$ cat src/rtl/ahb_bus_arbiter.sv
// AHB bus arbiter: 16 masters, round-robin with lock and split support.
// Grant is combinational from the owner register; HMASTER/HMASTLOCK lag one cycle.
module ahb_bus_arbiter (
  input  logic        HCLK,
  input  logic        HRESETn,
  input  logic [15:0] HBUSREQx,
  input  logic [15:0] HLOCKx,
  output logic [15:0] HGRANTx,
  input  logic [15:0] HSPLIT,
  input  logic        HREADY,
  output logic [3:0]  HMASTER,
  output logic        HMASTLOCK
);

  logic        own_vld_q, own_vld_d;
  logic [3:0]  own_idx_q, own_idx_d;
  logic [3:0]  last_idx_q, last_idx_d;
  logic [3:0]  hmaster_q, hmaster_d;
  logic        hmastlock_q, hmastlock_d;

  logic [15:0] elig;
  logic        cur_req;
  logic        keep;
  logic        found;
  logic [3:0]  pick;
  logic [3:0]  cand;

  assign elig    = HBUSREQx & ~HSPLIT;
  assign cur_req = own_vld_q & HBUSREQx[own_idx_q];
  assign keep    = cur_req & HLOCKx[own_idx_q]
                 & ~HSPLIT[own_idx_q];

  assign HGRANTx   = own_vld_q
                   ? ((16'b1 << own_idx_q) & HBUSREQx)
                   : 16'b0;
  assign HMASTER   = hmaster_q;
  assign HMASTLOCK = hmastlock_q;

  // Round-robin scan starting just after the last winner
  always_comb begin
    found = 1'b0;
    pick  = last_idx_q;
    cand  = last_idx_q;
    for (int k = 0; k < 16; k++) begin
      cand = last_idx_q + 4'd1 + 4'(k);
      if (!found && elig[cand]) begin
        found = 1'b1;
        pick  = cand;
      end
    end
  end

  // Next-state: arbitrate and hand over the address phase when HREADY is high
  always_comb begin
    own_vld_d   = own_vld_q;
    own_idx_d   = own_idx_q;
    last_idx_d  = last_idx_q;
    hmaster_d   = hmaster_q;
    hmastlock_d = hmastlock_q;
    if (HREADY) begin
      hmaster_d   = cur_req ? own_idx_q : 4'd0;
      hmastlock_d = cur_req & HLOCKx[own_idx_q];
      if (!keep) begin
        own_vld_d = found;
        if (found) begin
          own_idx_d  = pick;
          last_idx_d = pick;
        end
      end
    end
  end

  // State registers with synchronous active-low reset
  always_ff @(posedge HCLK) begin
    if (!HRESETn) begin
      own_vld_q   <= 1'b0;
      own_idx_q   <= 4'd0;
      last_idx_q  <= 4'd15;
      hmaster_q   <= 4'd0;
      hmastlock_q <= 1'b0;
    end else begin
      own_vld_q   <= own_vld_d;
      own_idx_q   <= own_idx_d;
      last_idx_q  <= last_idx_d;
      hmaster_q   <= hmaster_d;
      hmastlock_q <= hmastlock_d;
    end
  end

endmodule

$ cat config.mk
export PLATFORM = asap7
export DESIGN_NAME = ahb_bus_arbiter
export DESIGN_NICKNAME = d
export VERILOG_FILES = /design/src/rtl/ahb_bus_arbiter.sv
export SDC_FILE = /design/constraint.sdc
export NUM_CORES = 1
export LEC_CHECK = 0
export BUFFER_PORTS_ARGS = -buffer_cell BUFx2_ASAP7_75t_R
export CORE_MARGIN = 1.5
export CORE_UTILIZATION = 49
export CORNER = BC
export CTS_BUF_LIST = BUFx16f_ASAP7_75t_R
export DETAILED_ROUTE_END_ITERATION = 8
export HOLD_SLACK_MARGIN = 15.0
export PLACE_DENSITY = 0.71
export SLEW_MARGIN = 10
export SYNTH_ARGS = -nofsm -noshare
export SYNTH_HDL_FRONTEND = slang
export SYNTH_SLANG_ARGS = --single-unit
$ cat constraint.sdc
# times in ps, capacitances in fF
create_clock -name HCLK -period 440 [get_ports HCLK]
set_clock_uncertainty 5 [all_clocks]
set_input_delay 44 -clock HCLK [delete_from_list [all_inputs] [get_ports HCLK]]
set_output_delay 44 -clock HCLK [all_outputs]
set_load 0.5 [all_outputs]
==> results.toml, run 1 <==
[drt]
drt_iter0_markers = 192
top_layer_used = "M5"
wl_microns = 1636
routed_via_density = 8.268
dr_wl_m4_microns = 198
wl_per_cell_microns = 2.371
drc = 0
wl_m2_microns = 564
dr.pass1.iters = 4
num_vias = 5705
m3_length_microns = 783
ant_nets = 0

[critical_path]
critPathRequiredTime_ps = 453
startpoint = "last_idx_q[0]$_SDFFE_PN1P_"
critPathArrivalTime_ps = 446
crit_path_end_kind = "flip-flop"
worst_setup_path_start_kind = "flip-flop"
rr_startpoint = "last_idx_q[0]$_SDFFE_PN1P_"
slowest_stage = "OR5x1"
cp_max_fo = 24
worst_path_largest_cell_delay_ps = 44
cp_cell_sequence = "BUFx6f > BUFx4f > AND4x1 > OR4x1 > AO32x1 > OR3x2 > OR3x1 > OR5x1 > OR3x2 > OR3x2 > AO21x1 > OA21x2 > OAI21x1 > AO33x2"
path_class = "reg -> reg"
cp_common_cell = "OR3x2"

[logic_synthesis]
synth_compound_area_share_pct = 30.95
synthAdderAreaFrac_pct = 0
synth-seq-area-share_pct = 7.588
syn_area_per_cell_sq_um = 0.09890
synth_comb_area_leader = "simple AND/OR/NAND/NOR gates"
ys_types = 37
synthXorXnorAreaFrac_pct = 4.499
yosys-top-cells-area = "AND3x1, OR3x1, DFFHQNx1"
synth-seq-cells = 14
synth_top_area_share_pct = 10.57
synth_top_area_cell = "AND3x1"
syn_area_sq_um = 53.80
syn_inst = 544
synthSimpleGateAreaFrac_pct = 48.48
yosys_warnings = 1
syn-num-nets = 595

[power_and_ir_drop]
p_leak_uw = 0.04410
p_sw_uw = 905.1
cellPowerDensity_nw_per_um2 = 29150
fin_total_pwr_uw = 1813
pwr-share-comb_pct = 89.9
internal_power_uw = 908.2
swShare_pct = 49.91
sequentialPowerShare_pct = 5.4
pwr-share-clk_pct = 4.7
ir_drop_mv = 9.176

[run_status]
status = "completed"

[job]
max-cap-violations = 0

[placed_design]
dp_cells = 683
place_ws_ps = 9.557
portBuffers = 71
place_congestion = 0.6525
hpwl_microns = 1326

[finish]
syn_to_final_growth_pct = 15.61
instances_no_fill = 690
antenna_cells = 0
drive_gt1_share_pct = 36.48
layout.nets = 666
fillers = 645

[grt]
grt.total_usage_pct = 10.42
grt_pass1_vias = 5154
grt_pass1_wl_microns = 2515
overflow = 0
grt_max_degree = 27

[sta]
whs_ps = 36.85
setup_viol = 0
finalCriticalPeriod_ps = 432.9
fin_tns_setup_ps = 0
finalHoldViolCount = 0
drv_slew = 0
slew_headroom_pct = 75.66
worst_slack_ps = 7.061
worst_slew_pin_slew_ps = 77.90
fmax_ghz = 2.310
finalCritPeriodShare_pct = 98.40
rsz0062_at_grt = "no"

[clock_tree]
cts_max_path_buffers = 2
holdBufCountCts = 0
clockRootBuffer = "BUFx16f"
cts_tree = "built"
htree_num_levels = 1
clock-sinks = 14
numCtsBuffers = 3
clock_latency_ps = 28
clk_pin_slew_ps = 7

[floorplan]
ios = 72
core_sq_um = 106.9
die-area_sq_um = 181.7
row_count = 38
initial_core_util_pct = 50.31
die_h_microns = 13.48
die_w_microns = 13.48

[hold_path]
min_path_type = "in -> reg"
hp-start = "HRESETn"
power groups by stage:
stage          registers (uW)  clock network (uW)  logic [uW]
2_1_floorplan            86.5                   0        1410
3_5_place_dp             97.8                   0        1590
3_3_place_gp             97.7                   0        1580
6_report                 97.5                85.2        1630
5_1_grt                  98.6                87.8        1680
4_1_cts                  97.2                85.8        1600
per-layer routing:
| metal | vias up | track usage, % |
|---|---|---|
| M5 | 0 | 2.942 |
| M4 | 77 | 2.143 |
| M1 | 2138 | - |
| M6 | 0 | 0 |
| M3 | 524 | 21.66 |
| M2 | 2966 | 23.58 |
| M7 | - | 0 |
synthesized netlist by cell type:
master,n
OA211x2,21
XOR2x2,2
OA222x2,2
NAND3x1,3
NAND2x1,46
NOR2x1,19
AND2x2,43
AOI211x1,1
BUFx2,19
OA22x2,1
AO32x1,9
AOI221x1,1
NOR2x2,1
OR2x2,13
OR3x2,4
BUFx3,6
AND3x1,65
AO22x1,3
OA21x2,23
DFFHQNx1,14
AO221x1,11
AOI21x1,10
XNOR2x2,12
AOI22x1,5
BUFx6f,2
AO211x2,1
XNOR2x1,1
OR3x1,49
OR5x1,3
NOR3x1,1
AO21x1,45
INVx1,54
AND4x1,26
OAI21x1,11
AO33x2,2
OA33x2,2
OR4x1,13
critical path, delay by kind of cell, from the launching register on:
kind | cells | cell delay [ps]
AND/OR/NAND/NOR | 7 | 221
flip-flops | 1 | 40
buffers and inverters | 2 | 48
AO/OA/AOI/OAI | 5 | 98
logic make-up (layout without fill, tap and decap cells):
| logic type | Yosys count | count (layout) |
|---|---|---|
| simple gates | 286 | 286 |
| compound gates | 148 | 148 |
| buf+inv | 81 | 151 |
| xor+xnor | 15 | 15 |
| flops | 14 | 14 |
layout make-up:
class	instances	area (sq um)	area share [%]
Multi-Input combinational cell	449	45.15	72.60
Timing Repair Buffer	93	7.363	11.84
Sequential cell	14	4.082	6.564
Inverter	54	2.362	3.797
Tap cell	76	2.216	3.563
Clock buffer	3	0.9623	1.547
Clock inverter	1	0.05832	0.09376
placed cells by master, fill, tap and decap left out, drive strengths merged:
cell / count
XOR2: 2
OA22: 1
OR2: 13
OA222: 2
AO32: 9
AOI21: 10
INV: 55
OR3: 53
AOI22: 5
OA21: 23
NAND3: 3
AO211: 1
AO22: 3
AOI211: 1
XNOR2: 13
NOR3: 1
NAND2: 46
AO221: 11
AOI221: 1
OA33: 2
NOR2: 20
AND2: 43
AO33: 2
AO21: 45
OA211: 21
AND4: 26
OR4: 13
OAI21: 11
BUF: 96
OR5: 3
DFFHQN: 14
AND3: 65
through the flow:
stage / cell area, sq um / utilization (%)
floorplan: 53.80 / -
global placement: 60.89 / 56.94
detailed placement: 60.89 / 56.94
CTS: 61.91 / 57.89
global route: 62.20 / 58.17
finish: 62.20 / 58.17
path summary, 6_finish.rpt:
path / endpoint / slack [ps] / depth (start not counted)
setup / recovery: own_idx_q[1]$_SDFFE_PN0P_ / 7 / 14
hold / removal: own_vld_q$_SDFFE_PN0P_ / 37 / 2
setup reg to reg: own_idx_q[1]$_SDFFE_PN0P_ / 7 / 14
hold reg to reg: HMASTER[0]$_SDFFE_PN0P_ / 46 / 2
registers in the layout (all words and copies together), names as in the netlist:
name,flops
HMASTER,4
last_idx_q,4
own_idx_q,4
HMASTLOCK,1
own_vld_q,1
what timing repair did:
action                                  4_1_cts  5_1_grt
setup buffers                                 0        3
endpoints found under the setup margin        0        4
hold endpoints to repair                      0        0
resized for setup                             0        1
Note: power is estimated with default switching activity, not from simulation.
==> run 2: changes to the inputs <==
Settings changed: CORE_MARGIN 1.5 to unset.
Clock period 440 ps to 510 ps, I/O delays scaled along.
==> run 2 against run 1 <==
Wire length down 2.0%. Critical path depth down 2. Via count increased by 0.47%. Combinational power decreased by 17%. Sequential power fell by 8.4%. Flip-flop and latch count unchanged. Power is 16% lower. Hold slack gained 7.0 ps. Largest power group unchanged. Die area decreased by 14%. Sequential share of layout area grew 0.15 points.
==> results.toml, run 2 (synthesis gave the netlist of run 1 again) <==
[placed_design]
place_congestion = 0.6366
hpwl_microns = 1285
place_area_sq_um = 59.84
place_ws_ps = 49.06
portBuffers = 71

[clock_tree]
cts_max_path_buffers = 2
clock_latency_ps = 27
clock-sinks = 14
cts_tree = "built"
holdBufCountCts = 0
numCtsBuffers = 3
ctsResizeCount = 0
htree_num_levels = 1
clk_pin_slew_ps = 7
post-cts-setup-buffers = 0
clockRootBuffer = "BUFx16f"

[floorplan]
die_w_microns = 12.48
row_count = 38
die_h_microns = 12.48
die-area_sq_um = 155.7
core_sq_um = 106.9
ios = 72
initial_core_util_pct = 50.31

[grt]
overflow = 0
grt_pass1_wl_microns = 2462
grt.total_usage_pct = 12.17
grt_max_degree = 38
grt_pass1_vias = 4980

[finish]
layout.nets = 653
drive_gt1_share_pct = 35.00
antenna_cells = 0
final_util_pct = 56.86
final_cell_area_sq_um = 60.80
mostFrequentLayoutCells = "BUFx2, AND3x1, INVx1"
fillers = 629
layout_commonest_cell = "BUFx2"
syn_to_final_growth_pct = 13.01

[critical_path]
critPathRequiredTime_ps = 528
worst_path_largest_cell_delay_ps = 48
cp_common_cell = "OR3x2"
crit_family = "simple AND/OR/NAND/NOR gates"
worst_setup_path_start_kind = "flip-flop"
slowest_stage = "DFFHQNx1"
critPathArrivalTime_ps = 481
cp_cell_sequence = "INVx1 > AND4x1 > OR4x1 > AO32x1 > OR3x2 > OR3x1 > OR5x1 > OR3x2 > NOR2x1 > AOI22x1 > OA211x2 > AO33x2"
path_class = "reg -> reg"
cp_max_fo = 13
crit_path_end_kind = "flip-flop"
cp_num_buf_inv = 1

[sta]
slew_headroom_pct = 69.14
finalHoldViolCount = 0
setup_viol = 0
fmax_ghz = 2.158
finalCritPeriodShare_pct = 90.86
worst_slack_ps = 46.64
worst_slew_pin_slew_ps = 98.74
fin_tns_setup_ps = 0
finalCriticalPeriod_ps = 463.4
rsz0062_at_grt = "no"
drv_slew = 0

[drt]
wl_m2_microns = 550
routed_via_density = 8.479
wl_microns = 1604
drt_iter0_markers = 204
ant_nets = 0
dr.pass1.iters = 4
num_vias = 5732
dr_wl_m4_microns = 213
drc = 0
wl_per_cell_microns = 2.373
m3_length_microns = 790

[hold_path]
min_path_type = "in -> reg"

[power_and_ir_drop]
p_leak_uw = 0.04275
pwr-share-clk_pct = 4.7
sequentialPowerShare_pct = 5.9
internal_power_uw = 750.6
pwr-share-comb_pct = 89.5
ir_drop_mv = 6.710
p_sw_uw = 771.7
swShare_pct = 50.69
cellPowerDensity_nw_per_um2 = 25040

[run_status]
status = "completed"

[job]
max-cap-violations = 0
==> run 2: layout make-up <==
class | instances | area [sq um] | share of cell area [%]
repair buffers | 80 | 6.022 | 9.904
inverters | 54 | 2.362 | 3.885
well taps | 76 | 2.216 | 3.645
flip-flops and latches | 14 | 4.082 | 6.715
clock buffers | 3 | 0.9623 | 1.583
multi-input cells | 449 | 45.15 | 74.27
==> run 2: stage by stage <==
step / std cells / power (uW) / hold WS (ps)
floorplan: 544 / 1292 / 43.40
global placement: 673 / 1420 / 44.74
detailed placement: 673 / 1429 / 44.65
CTS: 676 / 1503 / 43.67
global route: 676 / 1565 / 44.09
finish: 676 / 1522 / 43.88
==> run 2: final timing paths <==
kind | depth (start not counted) | endpoint | start | slack, ps
worst max register to register | 12 | own_idx_q[1]$_SDFFE_PN0P_ | last_idx_q[2]$_SDFFE_PN1P_ | 47
worst max-delay path | 12 | own_idx_q[1]$_SDFFE_PN0P_ | last_idx_q[2]$_SDFFE_PN1P_ | 47
worst min-delay path | 2 | own_idx_q[3]$_SDFFE_PN0P_ | HRESETn | 44
worst min register to register | 2 | HMASTER[2]$_SDFFE_PN0P_ | HMASTER[2]$_SDFFE_PN0P_ | 45
==> run 2: power groups by stage <==
stage | clock [uW] | combinational [uW] | sequential (uW)
2_1_floorplan | 0 | 1220 | 74.7
3_3_place_gp | 0 | 1330 | 89.2
3_5_place_dp | 0 | 1340 | 89.1
4_1_cts | 71.5 | 1340 | 88.7
5_1_grt | 73.1 | 1400 | 90.2
6_report | 71.1 | 1360 | 89.3
==> run 2: metal layers <==
layer / global-route usage, % / vias up / part of all wire [%]
M6: 0 / 0 / 0
M2: 29.61 / 2965 / 34
M5: 1.597 / 2 / 3.1
M3: 25.55 / 577 / 49
M4: 1.702 / 77 / 13
M7: 0 / - / 0
M1: - / 2111 / -
==> run 3: changes to the inputs <==
Settings changed: SKIP_LAST_GASP set to 1.
Clock period 510 ps to 495 ps, I/O delays scaled along.
==> run 3 against run 2 <==
Via count shrank 2.0%. Sequential power grew 0.6%. Non-clock buffer count grew 1. Sequential share of layout area is essentially flat. Core utilization grew 0.082 points. Worst setup slack lost 13 ps. Final area grew 0.14%. Critical path type unchanged.
==> results.toml, run 3 (synthesis gave the netlist of run 1 again) <==
[power_and_ir_drop]
pwr-share-clk_pct = 4.8
cellPowerDensity_nw_per_um2 = 25700
swShare_pct = 50.59
pwr-share-comb_pct = 89.5
p_sw_uw = 791.5
sequentialPowerShare_pct = 5.7
ir_drop_mv = 8.160
p_leak_uw = 0.04281
internal_power_uw = 773.1

[grt]
grt.total_usage_pct = 11.80
grt_pass1_wl_microns = 2376
grt_max_degree = 27
grt_pass1_vias = 4844
overflow = 0

[clock_tree]
post-cts-setup-buffers = 0
clock-sinks = 14
numCtsBuffers = 3
htree_num_levels = 1
holdBufCountCts = 0
clk_pin_slew_ps = 7
cts_tree = "built"
clock_latency_ps = 28
cts_max_path_buffers = 2
clockRootBuffer = "BUFx16f"
ctsResizeCount = 0

[drt]
wl_per_cell_microns = 2.296
drt_iter0_markers = 177
dr.pass1.iters = 4
m3_length_microns = 734
num_vias = 5619
drc = 0
wl_microns = 1557
dr_wl_m4_microns = 227
routed_via_density = 8.288
wl_m2_microns = 527
ant_nets = 0

[finish]
final_cell_area_sq_um = 60.89
layout_commonest_cell = "BUFx2"
mostFrequentLayoutCells = "BUFx2, AND3x1, INVx1"
layout.nets = 654
syn_to_final_growth_pct = 13.17
drive_gt1_share_pct = 35.22
antenna_cells = 0

[floorplan]
die_h_microns = 12.48
ios = 72
die-area_sq_um = 155.7
die_w_microns = 12.48
core_sq_um = 106.9
initial_core_util_pct = 50.31
row_count = 38

[sta]
finalCritPeriodShare_pct = 93.29
finalCriticalPeriod_ps = 461.8
fmax_ghz = 2.166
fin_tns_setup_ps = 0
drv_slew = 0
finalHoldViolCount = 0
setup_viol = 0
slew_headroom_pct = 68.29
worst_slew_pin_slew_ps = 101.5
rsz0062_at_grt = "no"

[critical_path]
rr_startpoint = "last_idx_q[2]$_SDFFE_PN1P_"
crit_path_end = "own_idx_q[1]$_SDFFE_PN0P_"
startpoint = "last_idx_q[2]$_SDFFE_PN1P_"
path_class = "reg -> reg"
r2r_setup_slack_ps = 33
cp_common_cell = "OR3x2"
worst_path_largest_cell_delay_ps = 45
cp_max_fo = 23
rr_worst_depth = 13
slowest_stage = "OR5x1"
worst_setup_path_start_kind = "flip-flop"
crit_family = "simple AND/OR/NAND/NOR gates"
cp_cell_sequence = "BUFx3 > NOR2x2 > AND3x1 > OR4x1 > AO32x1 > OR3x2 > OR3x1 > OR5x1 > OR3x2 > NOR2x1 > AOI22x1 > OA211x2 > AO33x2"
worstSetupPathDepth = 13
critPathArrivalTime_ps = 480
cp_num_buf_inv = 1
critPathRequiredTime_ps = 513
crit_path_end_kind = "flip-flop"
r2r-end = "own_idx_q[1]$_SDFFE_PN0P_"

[placed_design]
hpwl_microns = 1260
place_congestion = 0.6246
place_area_sq_um = 59.87
portBuffers = 71

[hold_path]
min_path_type = "in -> reg"

[job]
max-cap-violations = 0

[run_status]
status = "completed"
## run 3: cell types whose count changed in the layout (fill, tap and decap cells not counted), sizes merged
cell | previous run | this run
BUF | 83 | 84
INV | 54 | 55
## run 3: worst min-delay path by stage
stage	cells after the start	endpoint	slack (ps)	startpoint
final	2	own_idx_q[3]$_SDFFE_PN0P_	42	HRESETn
after global routing	2	own_idx_q[3]$_SDFFE_PN0P_	42	HRESETn
after CTS	2	HMASTER[1]$_SDFFE_PN0P_	42	HRESETn
after detailed placement	2	HMASTER[2]$_SDFFE_PN0P_	44	HMASTER[2]$_SDFFE_PN0P_
after global placement	2	HMASTER[2]$_SDFFE_PN0P_	45	HMASTER[2]$_SDFFE_PN0P_
after floorplan	2	HMASTER[0]$_SDFFE_PN0P_	43	HMASTER[0]$_SDFFE_PN0P_
## run 3: layout make-up
| type | instances | area, sq um |
|---|---|---|
| Inverter | 54 | 2.362 |
| Sequential cell | 14 | 4.082 |
| Multi-Input combinational cell | 449 | 45.15 |
| Timing Repair Buffer | 81 | 6.051 |
| Clock buffer | 3 | 0.9623 |
| Fill cell | 602 | 46.04 |
| Clock inverter | 1 | 0.05832 |
| Tap cell | 76 | 2.216 |
## run 3: metal layers
metal / vias up / track usage [%] / part of all wire, %
M1: 2113 / - / -
M2: 2884 / 29.59 / 34
M6: 0 / 0 / 0
M5: 0 / 2.274 / 4.4
M3: 543 / 23.27 / 47
M4: 79 / 1.963 / 15
M7: - / 0 / 0
## run 3: per-stage QoR
stage / setup WS [ps] / power [uW] / utilization (%) / cells / hold slack [ps]
final: 33.23 / 1565 / 56.94 / 678 / 41.66
after floorplan: 87.74 / 1331 / - / 544 / 43.40
after global placement: 42.17 / 1460 / 55.99 / 674 / 44.70
after detailed placement: 37.72 / 1468 / 55.99 / 674 / 44.47
after global routing: 27.32 / 1608 / 56.94 / 678 / 42.25
after CTS: 40.38 / 1545 / 56.94 / 678 / 41.74
## run 3: power groups by stage
stage	logic, uW	registers (uW)	clock network [uW]
after floorplan	1250	76.9	0
after global placement	1370	89.8	0
after detailed placement	1380	89.5	0
after CTS	1380	89.2	75.8
after global routing	1440	90.7	77.7
final	1400	89.8	75.2
